**config.mk**
```make
export PLATFORM = ihp-sg13g2
export DESIGN_NAME = sbox_share_sched
export DESIGN_NICKNAME = d
export VERILOG_FILES = /design/src/rtl/sbox_share_sched.sv
export SDC_FILE = /design/constraint.sdc
export NUM_CORES = 1
export LEC_CHECK = 0
export BUFFER_PORTS_ARGS = -buffer_cell sg13g2_buf_2
export CORE_MARGIN = 22
export CORE_UTILIZATION = 49
export DETAILED_ROUTE_END_ITERATION = 10
export PLACE_DENSITY = 0.74
export SYNTH_ARGS = -nofsm -noshare
export SYNTH_HDL_FRONTEND = slang
export SYNTH_SLANG_ARGS = --single-unit
```
**constraint.sdc**
```tcl
create_clock -name clk -period 1.57 [get_ports clk]
set_input_delay 0.157 -clock clk [delete_from_list [all_inputs] [get_ports clk]]
set_output_delay 0.157 -clock clk [all_outputs]
set_load 0.1 [all_outputs]
```
**src/rtl/sbox_share_sched.sv**
```systemverilog
`timescale 1ns/1ps
`default_nettype none
// +----------------------------------------------------------------------------+
// | sbox_share_sched                                                           |
// | Round-robin, non-preemptive sharing of one S-box between the key-schedule  |
// | port (SubWord) and the datapath port (SubBytes/InvSubBytes), 1 byte/cycle. |
// | Optional macro SBOX_PIPE_EN: registered S-box inputs, one drain cycle/job. |
// | Revision: 1.0                                                              |
// +----------------------------------------------------------------------------+
module sbox_share_sched #(
    parameter int KEY_BYTES  = 4,
    parameter int DATA_BYTES = 16
) (
    input  logic                    clk,
    input  logic                    rst,
    input  logic                    key_start,
    input  logic [8*KEY_BYTES-1:0]  key_word,
    output logic                    key_ready,
    output logic                    key_done,
    output logic [8*KEY_BYTES-1:0]  key_sub,
    input  logic                    data_start,
    input  logic                    data_encrypt,
    input  logic [8*DATA_BYTES-1:0] data_state,
    output logic                    data_ready,
    output logic                    data_done,
    output logic [8*DATA_BYTES-1:0] data_sub,
    output logic [7:0]              sbox_a,
    output logic                    sbox_encrypt,
    input  logic [7:0]              sbox_q,
    output logic                    busy
);
    localparam int c_max_bytes = (KEY_BYTES > DATA_BYTES) ? KEY_BYTES : DATA_BYTES;
`ifdef SBOX_PIPE_EN
    localparam int c_pipe = 1;
`else
    localparam int c_pipe = 0;
`endif
    localparam int c_cnt_w = (c_max_bytes + c_pipe > 1) ? $clog2(c_max_bytes + c_pipe) : 1;
    localparam logic [c_cnt_w-1:0] c_key_last  = c_cnt_w'(KEY_BYTES - 1 + c_pipe);
    localparam logic [c_cnt_w-1:0] c_data_last = c_cnt_w'(DATA_BYTES - 1 + c_pipe);

    typedef enum logic [1:0] {
        S_IDLE     = 2'd0,
        S_RUN_KEY  = 2'd1,
        S_RUN_DATA = 2'd2
    } state_t;

    state_t                  r_state;
    logic [c_cnt_w-1:0]      r_cnt;
    logic                    r_key_pend;
    logic                    r_data_pend;
    logic                    r_last_data;
    logic [8*KEY_BYTES-1:0]  r_key_word;
    logic [8*DATA_BYTES-1:0] r_data_state;
    logic                    r_data_enc;
    logic [8*KEY_BYTES-1:0]  r_key_sub;
    logic [8*DATA_BYTES-1:0] r_data_sub;
    logic                    r_key_done;
    logic                    r_data_done;

    logic                    w_key_acc;
    logic                    w_data_acc;
    logic                    w_key_req;
    logic                    w_data_req;
    logic                    w_at_last;
    logic                    w_issue_ok;
    logic                    w_cap_en;
    logic [c_cnt_w-1:0]      w_cap_idx;
    logic [7:0]              w_issue_a;
    logic                    w_issue_enc;

    assign w_key_acc  = key_start  & ~r_key_pend;
    assign w_data_acc = data_start & ~r_data_pend;
    // A start accepted this cycle competes for dispatch immediately.
    assign w_key_req  = r_key_pend  | w_key_acc;
    assign w_data_req = r_data_pend | w_data_acc;
    assign w_at_last  = (r_cnt == ((r_state == S_RUN_KEY) ? c_key_last : c_data_last));

`ifdef SBOX_PIPE_EN
    // Issue runs one cycle ahead of capture; the final RUN cycle only drains.
    assign w_issue_ok = ~w_at_last;
    assign w_cap_en   = (r_cnt != '0);
    assign w_cap_idx  = c_cnt_w'(r_cnt - 1'b1);
`else
    assign w_issue_ok = 1'b1;
    assign w_cap_en   = 1'b1;
    assign w_cap_idx  = r_cnt;
`endif

    always_comb begin
        w_issue_a   = 8'h00;
        w_issue_enc = 1'b1;
        if (r_state == S_RUN_KEY && w_issue_ok) begin
            for (int b = 0; b < KEY_BYTES; b++)
                if (r_cnt == c_cnt_w'(b)) w_issue_a = r_key_word[8*b +: 8];
        end else if (r_state == S_RUN_DATA && w_issue_ok) begin
            w_issue_enc = r_data_enc;
            for (int b = 0; b < DATA_BYTES; b++)
                if (r_cnt == c_cnt_w'(b)) w_issue_a = r_data_state[8*b +: 8];
        end
    end

`ifdef SBOX_PIPE_EN
    logic [7:0] r_sbox_a;
    logic       r_sbox_enc;
    always_ff @(posedge clk) begin
        if (rst) begin
            r_sbox_a   <= 8'h00;
            r_sbox_enc <= 1'b1;
        end else begin
            r_sbox_a   <= w_issue_a;
            r_sbox_enc <= w_issue_enc;
        end
    end
    assign sbox_a       = r_sbox_a;
    assign sbox_encrypt = r_sbox_enc;
`else
    assign sbox_a       = w_issue_a;
    assign sbox_encrypt = w_issue_enc;
`endif

    always_ff @(posedge clk) begin
        if (rst) begin
            r_state      <= S_IDLE;
            r_cnt        <= '0;
            r_key_pend   <= 1'b0;
            r_data_pend  <= 1'b0;
            r_last_data  <= 1'b1;
            r_key_word   <= '0;
            r_data_state <= '0;
            r_data_enc   <= 1'b1;
            r_key_sub    <= '0;
            r_data_sub   <= '0;
            r_key_done   <= 1'b0;
            r_data_done  <= 1'b0;
        end else begin
            r_key_done  <= 1'b0;
            r_data_done <= 1'b0;
            if (w_key_acc) begin
                r_key_word <= key_word;
                r_key_pend <= 1'b1;
            end
            if (w_data_acc) begin
                r_data_state <= data_state;
                r_data_enc   <= data_encrypt;
                r_data_pend  <= 1'b1;
            end
            case (r_state)
                S_IDLE: begin
                    r_cnt <= '0;
                    if (w_key_req && (!w_data_req || r_last_data)) r_state <= S_RUN_KEY;
                    else if (w_data_req)                           r_state <= S_RUN_DATA;
                end
                S_RUN_KEY: begin
                    for (int b = 0; b < KEY_BYTES; b++)
                        if (w_cap_en && w_cap_idx == c_cnt_w'(b)) r_key_sub[8*b +: 8] <= sbox_q;
                    if (w_at_last) begin
                        r_state     <= S_IDLE;
                        r_cnt       <= '0;
                        r_key_done  <= 1'b1;
                        r_key_pend  <= 1'b0;
                        r_last_data <= 1'b0;
                    end else begin
                        r_cnt <= r_cnt + 1'b1;
                    end
                end
                S_RUN_DATA: begin
                    for (int b = 0; b < DATA_BYTES; b++)
                        if (w_cap_en && w_cap_idx == c_cnt_w'(b)) r_data_sub[8*b +: 8] <= sbox_q;
                    if (w_at_last) begin
                        r_state     <= S_IDLE;
                        r_cnt       <= '0;
                        r_data_done <= 1'b1;
                        r_data_pend <= 1'b0;
                        r_last_data <= 1'b1;
                    end else begin
                        r_cnt <= r_cnt + 1'b1;
                    end
                end
                default: r_state <= S_IDLE;
            endcase
        end
    end

    assign key_ready  = ~r_key_pend;
    assign data_ready = ~r_data_pend;
    assign key_done   = r_key_done;
    assign data_done  = r_data_done;
    assign key_sub    = r_key_sub;
    assign data_sub   = r_data_sub;
    assign busy       = (r_state != S_IDLE);

endmodule
`default_nettype wire

```
* After elaboration in Yosys (flattened, before gate mapping) *
Cells that the tools add are included.

word-level totals
  register bits after elaboration = 332
  bits in latches = 0
  memory bits (writable) = 0
  ROM bits = 0
  input bits = 173
  output and inout port bits = 174
  word-level logic and storage cells = 135
  memories = 0

cells by class
  add/sub/neg operators = 1
  multiply operators = 0
  div/mod/pow operators = 0
  magnitude comparators = 0
  equal/unequal tests = 22
  shift-type cells = 0
  multiplexer cells = 41
  bitwise logic cells = 8
  reduce and logical (&&, ||, !) cells = 33

operator list
  kind                   number
  $mux W8                22
  $reduce_and A2 Y1      21
  $eq A4 B4 Y1 const B   8
  $eq A4 B3 Y1 const B   4
  $mux W1                11
  $eq A4 B2 Y1 const B   2
  $mux W4                2
  $pmux W4 S2            1
  $mux W2                3
  $reduce_bool A2 Y1     3
  $reduce_or A2 Y1       3
  $add A4 B1 Y4 const B  1
  $eq A4 B1 Y1 const B   1
  $eq A4 B4 Y1           1
  $logic_not A4 Y1       1
  $ne A2 B2 Y1 const B   2
  $not A1 Y1             4
  $pmux W2 S2            1
  $ne A3 B3 Y1 const B   1
  $reduce_and A3 Y1      1
  $and A1 B1 Y1          2
  $eq A2 B1 Y1 const B   1
  $eq A2 B2 Y1 const B   1
  $logic_not A2 Y1       1
  6 further kinds        7

* Longest topological paths before layout *
Gate-level depths: netlist (run 1).

  depth in word-level cells = 19
  gate-level depth with buffers = 9

* Least setup slack after synthesis (run 1) *
Ideal clock, no wire load.

  kind = register to output
  from = reg r_cnt[3]
  to = out sbox_a[3]
  arrival = 1.551 ns
  data required time = 1.413 ns
  setup slack = -0.138 ns
  cell stages (with the launch flop) = 10
  cells stage by stage = dfrbpq_1 -> buf_16 -> or2_1 -> buf_8 -> nor2_2 -> buf_4 -> a22oi_1 -> nor2_1 -> nor4_1 -> o21ai_1

on the way
  longest elaborated chain between the ends = 19

RTL lines
  what                    RTL line  RTL
  start, declared         49        logic [c_cnt_w-1:0] r_cnt;
  start signal, assigned  164       r_cnt <= r_cnt + 1'b1;
  start signal, assigned  177       r_cnt <= r_cnt + 1'b1;
  $logic_not A4 Y1        95, 99
  $mux W8 (16 in a row)   99        if (r_cnt == c_cnt_w'(b)) w_issue_a = r_data_state[8*b +: 8];
  $mux W8                 96        end else if (r_state == S_RUN_DATA && w_issue_ok) begin
  $mux W8 (*)             93        if (r_state == S_RUN_KEY && w_issue_ok) begin
  end, declared           27        output logic [7:0] sbox_a,

Every way passes the cells marked *; elsewhere a longest branch is shown, timed or not.

* Worst setup path after layout (run 1) *
Same ends and word-level chain as after synthesis.

==> summary by stage, run 1 <==
CTS
TritonCTS built the clock tree. The clock root buffer is sg13g2_buf_8. In this run the deepest clock path goes through 3 buffers. Counting every sink on the clock net gives 332. The total CTS buffers is 51. The source-to-sink clock delay at the later pin of the worst-skew pair is 0.32 ns.

The H-tree was split into 3 levels. The clock slew at the register clock pins of the worst setup and hold paths is 0.03 ns.

Power
Dividing total power by cell area gives a power density of 535 nW/um^2. The worst-case IR drop observed on VDD is 13400 uV. The total leakage power is 1.42 uW.

Detailed routing
The pre-antenna-repair detailed-routing pass consisted of 4 iterations. The final routed DRC violation total is 0. The detail-routed via count per cell is 5.67. The first routing iteration left 895 violations. The via count is 15063.

The routed design uses 4210 um of Metal4 wire. Dividing the detail-routed wire length by the instance count gives 29.8 um. After detailed routing, the wire length on Metal2 is 39300 um. The Metal3 wire length is 35600 um.

The detail route stage leaves a number of antenna-violating nets equal to 0. The wire length reported by the detailed router is 79200 um.

GRT
Entering global routing, the biggest net connects 9 pins. For this run the aggregate overflow at the end of global routing stands at 0. The number of global-route vias before repair is 15056. The initial antenna violation count is 0. The combined global-route utilization of all metal layers is 12.4%. The first global-routing pass estimated 115000 um of wire.

Worst hold path
The startpoint of the tightest hold check path is data_state[27]. The kind of path behind the tightest hold check is in -> reg.

Job
The count of maximum capacitance violations is 0.

Setup path
STA puts the critical path data arrival time at 1.70 ns. The launching instance or port of the critical path is r_cnt[3]. The startpoint class of the critical path is a register. The worst register-to-register path begins at r_cnt[2]. The kind of end point of the critical path is a primary output. The critical-path maximum fanout is 8. The required time of the critical path is 1.41 ns. The critical setup path kind is reg -> out.

Run status
The checks that failed: negative setup slack. The run finished, with violations left.

Place
The count of buffers added on input and output ports is 346. The number of placed instances, taps included, is 2480. The setup slack after placement is -0.0522 ns. Detailed placement finished with a half-perimeter wire length of 62400 um. The placer congestion estimate is 0.584.

Synth
For this run, the number of Yosys warnings is 1. Each instance of the synthesized netlist takes up on average 16.6 sq um. The mapped netlist covers 28700 sq um. The most used flip-flop cell after synthesis is sg13g2_dfrbpq_1. The sequential-to-total area share from yosys stat is 56.7%. After synthesis the netlist holds a flip-flop and latch count of 332. The gate count after technology mapping is 1731. In this run, distinct cell masters in the synthesized netlist total 37.

Floorplan
For this configuration, the core starts out at a cell density of 49.9%. The number of primary I/O pins is 347. The tapcell count is 0. The floorplan row count is 63. The die outline area is 81700 sq um. Measured along the y axis, the die boundary spans 286 um. The total core area is 57500 sq um. The width of the die is 286 um.

STA
For the final routed database, the setup TNS stands at -1.99 ns. The max-fanout violation count is 0. Setup repair after global routing could not meet its margin everywhere. For the pin with the worst max-slew slack, the measured transition is 0.459 ns. The maximum clock skew at final layout is 0.0106 ns. The number of hold-slack violations in the final timing report is 0. The headroom to the max-slew limit is 81.7%.

The ratio of final minimum period to clock period is 119%. Subtracting the final worst setup slack from the clock period gives 1.86 ns. Setup violations remaining at the end of the flow were counted as 8. In the post-route analysis, the smallest setup slack over all paths is -0.292 ns. The number of max-slew violations in the final report came to 0. The timing-limited maximum frequency is 0.537 GHz.

Finish
Of the cells placed in the final design, the portion with a size suffix greater than 1 is 20.2%. For this run, the share of the core covered by cells in the final layout is 68.0%. The library cells used most frequently in the layout, excluding fill and tap cells, are 621 x sg13g2_nand2_1, 366 x sg13g2_buf_2, 332 x sg13g2_tiehi.

Once layout is complete, the cells apart from fillers number 2658. The number of antenna diodes in the final layout is 0. The final net count is 2826.

The leading cell type in the layout, fill and taps excluded is sg13g2_nand2_1. The area growth from synthesis to layout is 36.3%.
-- critical path, cell delays in order, from the launching register on --
cell and delay, ns:
sg13g2_dfrbpq_2 0.22, sg13g2_buf_4 0.14, sg13g2_nor2b_2 0.16, sg13g2_buf_1 0.11, sg13g2_a22oi_1 0.06, sg13g2_nand2b_1 0.11
sg13g2_o21ai_1 0.08, sg13g2_nor4_2 0.09, sg13g2_o21ai_1 0.25, sg13g2_buf_16 0.16
-- kinds of logic (layout without fill, tap and decap cells) --
family                 after synthesis  count (layout)  share of synthesized area, %
other                                1             332                        0.0253
AND/OR/NAND/NOR                    780             780                          21.4
XOR/XNOR                             2               2                         0.101
multiplexers                        36              36                          2.35
AO/OA/AOI/OAI                      418             418                          13.8
flip-flops                         332             332                          56.7
buffers and inverters              162             758                          5.57
-- routing by layer --
| metal | GRT usage, % | part of all wire (%) | vias up |
|---|---|---|---|
| Metal3 | 19.7 | 45 | 517 |
| Metal4 | 0.845 | 5.3 | 16 |
| Metal1 | - | - | 7553 |
| Metal5 | 0 | 0.16 | - |
| Metal2 | 30.0 | 50 | 6977 |
-- final cells by class --
cell class	count	area, sq um
Timing Repair Buffer	675	6940
Fill cell	2713	18400
Clock inverter	1	10.9
Clock buffer	57	2390
Sequential cell	332	16300
Inverter	25	143
Multi-Input combinational cell	1236	10900
Tie cell	332	2410
-- path summary, 6_finish.rpt --
kind                                    endpoint  slack (ns)  cells past startpoint
worst max-delay path                   sbox_a[3]       -0.29                      9
worst min-delay path            r_data_state[27]        0.02                      3
worst max register to register     data_sub[111]        0.07                     10
worst min register to register       key_sub[18]        0.29                      2
-- state kept, by name (all words and copies together) (netlist names), 2 cells and up --
| register | cells |
|---|---|
| r_state | 2 |
| r_key_word | 32 |
| r_cnt | 4 |
| r_data_state | 128 |
| data_sub | 128 |
| key_sub | 32 |
-- where the power goes --
| part | switching, uW | internal (uW) |
|---|---|---|
| Combinational | 982 | 616 |
| Sequential | 137 | 11800 |
| Clock | 2520 | 4840 |
| Total | 3640 | 17200 |
-- cells in the mapped netlist (2+ instances only) --
cell | n | area share (%)
sg13g2_nor2b_2 | 8 | 0.35
sg13g2_inv_1 | 22 | 0.42
sg13g2_xnor2_1 | 2 | 0.10
sg13g2_nor2b_1 | 12 | 0.38
sg13g2_inv_2 | 3 | 0.076
sg13g2_and3_1 | 4 | 0.18
sg13g2_nor3_2 | 12 | 0.68
sg13g2_nand3_1 | 13 | 0.41
sg13g2_and2_1 | 13 | 0.41
sg13g2_nor2_1 | 24 | 0.61
sg13g2_a221oi_1 | 7 | 0.35
sg13g2_buf_8 | 15 | 1.2
sg13g2_a21oi_1 | 315 | 10
sg13g2_o21ai_1 | 25 | 0.79
sg13g2_nand4_1 | 3 | 0.11
sg13g2_a22oi_1 | 67 | 2.5
sg13g2_nor4_1 | 6 | 0.23
sg13g2_mux2_1 | 35 | 2.2
sg13g2_buf_4 | 17 | 0.86
sg13g2_nand2b_1 | 17 | 0.54
sg13g2_nor2_2 | 14 | 0.53
sg13g2_a21o_1 | 3 | 0.13
sg13g2_nand2_2 | 15 | 0.57
sg13g2_buf_1 | 74 | 1.9
sg13g2_or2_1 | 3 | 0.095
sg13g2_dfrbpq_1 | 332 | 57
sg13g2_nand2_1 | 622 | 16
sg13g2_buf_2 | 30 | 0.95
sg13g2_nor3_1 | 10 | 0.32
-- what timing repair did --
| item | in CTS | in global routing |
|---|---|---|
| setup buffers | 24 | 13 |
| hold buffers | 73 | 10 |
| cloned | 0 | 0 |
| endpoints found under the setup margin | 8 | 8 |
| gates resized for setup | 38 | 12 |
| endpoints found under the hold margin | 73 | 10 |
| pin swaps | 18 | 16 |
-- through the flow --
stage                     hold WS (ns)  instance area [sq um]  total power (uW)
final                           0.0249                  39100             20900
after floorplan                  0.263                  31100             12800
after global routing           0.00339                  39100             21300
after global placement           0.283                  34700             13400
after detailed placement         0.286                  34700             13400
after CTS                   0.00000144                  38800             20800
Note: power is estimated with default switching activity, not from simulation.
==> inputs of run 2 (changes only) <==
- CTS_BUF_LIST: not set -> sg13g2_buf_8
- HOLD_SLACK_MARGIN: not set -> 0.1
- SKIP_LAST_GASP: not set -> 1
==> summary by stage, run 2 (synthesis results as in run 1) <==
Worst hold path
The kind of path behind the tightest hold check is in -> reg.

GRT
The number of global-route vias before repair is 15673 (+4.1%). The Metal2 routing resource usage after global routing is 32.3% (+2.2 points). The global-route wire length before repair is 122000 um (+5.7%).

The initial antenna violation count is 0 (unchanged). The global routing Metal3 resource utilization is 20.3% (+0.53 points). The total grt overflow was 0 (unchanged). The global-route track usage on Metal4 is 1.49% (+0.64 points). The pin count of the biggest net entering global routing is 9 (unchanged). The routing layer with the top usage in global route is Metal2. The combined global-route utilization of all metal layers is 13.1% (+0.78 points).

Place
The placer congestion estimate was 0.584 (unchanged). The instance area after placement was 34700 sq um (unchanged). The HPWL reported at the end of detailed placement was 62400 um (unchanged). The setup slack after placement is -0.0522 ns (unchanged). The number of port buffers is 346 (unchanged).

Detailed routing
The via count was 15848 (+5.2%). The number of optimization iterations in the first detailed-route pass came to 5 (+1). The wire length reported by the detailed router is 83800 um (+5.8%). The final routed DRC violation total is 0 (unchanged). The final routed wire length divided by cell count is 30.5 um (+2.2%). The remaining number of nets flagged by the antenna check after routing is 0 (unchanged). The detail-routed via count per cell is 5.76 (+1.6%). The iteration-0 DRC count of the detailed router is 1218 (+36%).

Run status
The run finished, with violations left. The checks that failed: negative setup slack.

Power
The power spent charging and discharging nets is 3330 uW (-8.6%). The cell-internal power is 15200 uW (-12%). The total design power was 18500 uW (-11%).

The peak supply drop came to 16800 uV (+25%). The part of the total power dissipated in combinational logic came to 9.5% (+1.8 points). The fraction of power spent switching nets is 18.0% (+0.56 points). The share of total power in sequential cells is 64.3% (+7.2 points). The total power density per cell area is 468 nW/um^2 (-12%). The part of the total power dissipated in the clock network came to 26.2% (-9.1 points).

The total leakage power came to 1.40 uW (-1.5%).

Setup path
The total buffers and inverters traversed by the critical path was 5 (+2). The maximum cell stage delay along the critical path is 0.21 ns (-0.04 ns). In this design, the largest share of critical-path delay is due to buffers and inverters. The signal on the critical path passes through buf_4 -> buf_8 -> buf_8 -> nor2b_2 -> buf_2 -> a22oi_1 -> o21ai_1 -> nor3_2 -> o21ai_1 -> buf_16. The critical setup path kind is reg -> out.

The slowest library cell on the worst path is sg13g2_dfrbpq_2. The critical-path maximum fanout is 8 (unchanged). The required time of the critical path was 1.41 ns (about the same). The signal arrival time at the worst endpoint was 1.72 ns (+0.02 ns). STA classifies the critical path endpoint as a primary output. The startpoint class of the critical path is a register.

STA
The timing-limited maximum frequency was 0.533 GHz (-0.79%). The final critical-path setup slack is -0.307 ns (-0.0148 ns). The number of max-slew violations in the final report is 0 (unchanged). The transition time at the pin with the least slew margin came to 0.464 ns (+0.00513 ns). Setup repair after global routing could not meet its margin everywhere.

The headroom to the max-slew limit is 81.5% (-0.20 points). The maximum clock skew at final layout is 0.0118 ns (+0.00116 ns). The count of final setup violators is 8 (unchanged).

The number of hold-slack violations in the final timing report is 0 (unchanged). The final critical-path required period is 1.88 ns (+0.0148 ns). The ratio of final minimum period to clock period was 120% (+0.94 points). The worst hold margin came to 0.127 ns (+0.103 ns). The max-fanout violation count was 0 (unchanged).

Finish
The utilization after layout is 68.8% (+0.81 points). The leading cell type in the layout, fill and taps excluded is sg13g2_nand2_1. The post-route cell area is 39500 sq um (+1.2%). The area added between synthesis and finish is 37.9%.

The count of filler cells inserted in the layout came to 2662 (-1.9%). The area of all sequential standard cells is 16300 sq um (unchanged). The area of the multi-input gates is 10900 sq um (-0.12%). Leaving out fill and tap cells, the most frequent cells in the layout are 622 x sg13g2_nand2_1, 365 x sg13g2_buf_2, 332 x sg13g2_tiehi. The share of cells above drive strength 1 came to 19.6% (-0.58 points).

The final net count is 2918 (+3.3%). The antenna diode count is 0 (unchanged).

CTS
The number of H-tree branching levels is 3 (unchanged). The total CTS buffers is 51 (unchanged). TritonCTS built the clock tree.

The clock slew at the register clock pins of the worst setup and hold paths came to 0.04 ns (about the same). The clock sink count is 332 (unchanged). The source-to-sink clock delay at the later pin of the worst-skew pair is 0.30 ns (-0.02 ns). The deepest clock path buffer count is 3 (unchanged). The root buffer cell chosen for the clock tree is sg13g2_buf_8.

Floorplan
The number of primary I/O pins was 347 (unchanged). The initial cell density of the core was 49.9% (unchanged). The floorplan row count is 63 (unchanged). The die outline area is 81700 sq um (unchanged). The total core area came to 57500 sq um (unchanged). The tapcell count is 0 (unchanged).

The width of the die is 286 um (unchanged). The vertical extent of the die is 286 um (unchanged).

Job
The count of maximum capacitance violations was 0 (unchanged).
run 2: cell types whose count changed in the layout (fill, tap and decap cells not counted), sizes merged:
| cell | previous run | this run |
|---|---|---|
| inv | 26 | 28 |
| buf | 649 | 656 |
| dlygate4sd3 | 83 | 168 |
run 2: cell type report:
type                       count  share of cell area [%]
inverter                      25                   0.363
multi-input combinational   1236                    27.6
clock buffer                  57                    3.40
sequential                   332                    41.2
timing repair buffer         767                    21.4
clock inverter                 3                  0.0459
tie                          332                    6.09
run 2: path summary, 6_finish.rpt:
check / startpoint / to / slack, ns / cells past startpoint
max: r_cnt[2] / sbox_a[1] / -0.31 / 10
min: data_start / r_data_pend / 0.13 / 3
max reg2reg: r_cnt[2] / data_sub[96] / 0.03 / 11
min reg2reg: data_sub[23] / data_sub[23] / 0.30 / 2
run 2: timing repair:
action	in CTS	in global routing
setup buffers	26	19
hold buffers	168	0
resized for setup	32	16
setup endpoints to repair	8	11
pin swaps	18	27
hold endpoints to repair	187	0
run 2: layer usage:
layer / vias up / wire length (um)
Metal4: 14 / 6290
Metal2: 7380 / 40800
Metal1: 7739 / -
Metal3: 715 / 36600
Metal5: - / 113
run 2: worst register-to-register path, stage delays in order (launching register included):
cell and delay (ns):
sg13g2_dfrbpq_2 0.21, sg13g2_buf_4 0.10, sg13g2_buf_8 0.07, sg13g2_buf_8 0.08, sg13g2_nor2b_2 0.12, sg13g2_buf_1 0.09, sg13g2_buf_1 0.07, sg13g2_buf_1 0.08
sg13g2_and2_1 0.20, sg13g2_nand2_2 0.20, sg13g2_nand2_1 0.09, sg13g2_a21oi_1 0.07
run 2: power groups by stage:
stage	sequential [uW]	clock [uW]	combinational, uW
finish	11900	4850	1760
global route	11900	5140	1890
CTS	11900	4860	1680
detailed placement	12000	0	1380
global placement	12000	0	1350
floorplan	12100	0	779
run 2: stage by stage:
step / TNS, ns / std cells
2_1_floorplan: -0.493 / 2062
3_3_place_gp: -0.0201 / 2480
3_5_place_dp: -0.0522 / 2480
4_1_cts: -1.87 / 2734
5_1_grt: -3.42 / 2752
6_report: -2.19 / 2752
==> inputs of run 3 (changes only) <==
- CTS_BUF_LIST: sg13g2_buf_8 -> not set
==> summary by stage, run 3 (synthesis results as in run 1) <==
Finish
The library cell used most frequently in the layout, excluding fill and tap cells, is sg13g2_nand2_1. The final non-filler cell total is 2745 (-0.25%). Relative to the synthesized area, the layout overhead comes to 41.2%. The antenna diode count is 0 (unchanged). The share of cells above drive strength 1 is 19.5% (-0.13 points).

The post-route cell area is 40500 sq um (+2.4%). The top cell types in the final layout, fill and taps aside, are 621 x sg13g2_nand2_1, 367 x sg13g2_buf_2, 332 x sg13g2_tiehi. The final net count was 2913 (-0.17%).

GRT
The combined global-route utilization of all metal layers is 13.3% (+0.11 points). The initial antenna violation count is 0 (unchanged). The global-route wire length before repair was 123000 um (+0.99%). The total grt overflow is 0 (unchanged). The number of global-route vias before repair is 15743 (+0.45%).

The pin count of the biggest net entering global routing was 9 (unchanged).

Setup path
The start of the worst register-to-register path is r_cnt[0]. The critical-path maximum fanout is 8 (unchanged). The register-to-register path setup slack is 0.05 ns (+0.02 ns). The capturing point of the worst reg2reg path is data_sub[87]. The number of cells traversed by the worst register-to-register path is 9 (-2). The required time of the critical path is 1.41 ns (about the same). The worst setup path is captured at a primary output.

The critical setup path kind is reg -> out. The signal arrival time at the worst endpoint came to 1.73 ns (about the same). STA classifies the critical path startpoint as a register.

Power
The total power density per cell area came to 520 nW/um^2 (+11%). The part of the total power dissipated in the clock network is 35.0% (+8.8 points). The total leakage power is 1.37 uW (-1.8%). The peak supply drop is 12600 uV (-25%).

The total design power is 21100 uW (+14%). The cell-internal power is 17400 uW (+14%). The share of total power in sequential cells is 56.6% (-7.7 points). The part of the total power dissipated in combinational logic is 8.4% (-1.1 points). The fraction of power spent switching nets is 17.6% (-0.41 points). The power spent charging and discharging nets is 3710 uW (+11%).

Job
The count of maximum capacitance violations was 0 (unchanged).

Detailed routing
The number of optimization iterations in the first detailed-route pass came to 4 (-1). The detail-routed via count per cell is 5.77 (+0.27%). The wire length reported by the detailed router is 84400 um (+0.68%). The final routed wire length divided by cell count is 30.7 um (+0.94%). The remaining number of nets flagged by the antenna check after routing is 0 (unchanged).

The via count is 15851 (+0.019%). The iteration-0 DRC count of the detailed router is 1063 (-13%). The final routed DRC violation total is 0 (unchanged).

CTS
The clock sink count is 332 (unchanged). The number of H-tree branching levels is 3 (unchanged). TritonCTS built the clock tree.

The deepest clock path buffer count is 3 (unchanged). The clock slew at the register clock pins of the worst setup and hold paths came to 0.03 ns (about the same). The total CTS buffers is 51 (unchanged).

The source-to-sink clock delay at the later pin of the worst-skew pair is 0.32 ns (+0.02 ns). The root buffer cell chosen for the clock tree is sg13g2_buf_8.

Place
The placer congestion estimate was 0.584 (unchanged). The number of placed cells counting well taps is 2480 (unchanged). The HPWL reported at the end of detailed placement is 62400 um (unchanged). The setup slack after placement is -0.0522 ns (unchanged). The instance area after placement came to 34700 sq um (unchanged). The number of port buffers is 346 (unchanged).

Floorplan
The total core area is 57500 sq um (unchanged). The die outline area was 81700 sq um (unchanged). The initial cell density of the core came to 49.9% (unchanged). The vertical extent of the die is 286 um (unchanged).

The width of the die is 286 um (unchanged). The tapcell count was 0 (unchanged). The number of primary I/O pins is 347 (unchanged). The floorplan row count is 63 (unchanged).

STA
The maximum clock skew at final layout is 0.00663 ns (-0.00513 ns). The count of final setup violators is 8 (unchanged). The ratio of final minimum period to clock period is 120% (+0.65 points). The number of max-slew violations in the final report came to 0 (unchanged). The final critical-path required period is 1.89 ns (+0.0102 ns). The timing-limited maximum frequency was 0.530 GHz (-0.54%). The number of hold-slack violations in the final timing report is 0 (unchanged).

The transition time at the pin with the least slew margin came to 0.463 ns (-0.00101 ns). The headroom to the max-slew limit is 81.5% (about the same). The final critical-path setup slack came to -0.317 ns (-0.0102 ns). The max-fanout violation count was 0 (unchanged).

Setup repair after global routing could not meet its margin everywhere.

Worst hold path
The tightest min-delay check is of the reg -> reg type. The startpoint of the tightest hold check path is key_sub[18]. The endpoint with the worst hold slack is key_sub[18].

The number of instances on the worst hold path is 2 (-1).

Run status
The run finished, with violations left. The checks that failed: negative setup slack.
==> run 3: cell type report <==
cell class / instances / area (sq um)
clock buffer: 57 / 2390
clock inverter: 1 / 10.9
fill: 2570 / 17000
inverter: 25 / 143
multi-input combinational: 1236 / 10900
sequential: 332 / 16300
tie: 332 / 2410
timing repair buffer: 762 / 8370
==> run 3: how the worst max path moves through the flow <==
stage,from,endpoint,slack [ns],cells after the start
2_1_floorplan,r_cnt[3],sbox_a[3],-0.11,9
3_3_place_gp,r_cnt[2],sbox_a[2],-0.02,9
3_5_place_dp,r_cnt[2],sbox_a[2],-0.05,9
4_1_cts,r_cnt[0],sbox_a[2],-0.28,7
5_1_grt,r_cnt[0],sbox_a[2],-0.39,8
6_report,r_cnt[0],sbox_a[4],-0.32,9
==> run 3: power groups by stage <==
stage / logic [uW] / registers [uW] / clock network [uW]
after floorplan: 779 / 12100 / 0
after global placement: 1350 / 12000 / 0
after detailed placement: 1380 / 12000 / 0
after CTS: 1690 / 11900 / 7390
after global routing: 1900 / 11900 / 7680
final: 1760 / 11900 / 7380
==> run 3: per-layer routing <==
layer   global-route usage, %  routed length [um]  vias to the layer above
Metal5                      0                 126                        -
Metal4                   1.43                5860                       17
Metal3                   20.1               36700                      707
Metal2                   33.0               41700                     7399
Metal1                      -                   -                     7728
==> run 3: critical path: stages (launching register included) <==
cell,delay [ns]
sg13g2_dfrbpq_2,0.23
sg13g2_buf_8,0.10
sg13g2_buf_2,0.08
sg13g2_and2_2,0.14
sg13g2_buf_1,0.10
sg13g2_nor2b_1,0.08
sg13g2_nor4_2,0.18
sg13g2_nand4_1,0.21
sg13g2_a21o_1,0.19
sg13g2_buf_16,0.11
==> run 3: timing repair <==
action | 4_1_cts | 5_1_grt
setup endpoints to repair | 8 | 8
gates resized for setup | 35 | 12
pin swaps | 18 | 20
hold buffers | 172 | 0
setup buffers | 24 | 11
endpoints found under the hold margin | 194 | 0
==> run 3: per-stage QoR <==
stage                     util, %  hold slack [ns]  TNS [ns]
final                        70.4            0.294     -2.06
after global routing         70.4            0.302     -2.92
after CTS                    70.2            0.293     -1.93
after detailed placement     60.4            0.286   -0.0522
after global placement       60.4            0.283   -0.0201
after floorplan                 -            0.263    -0.493
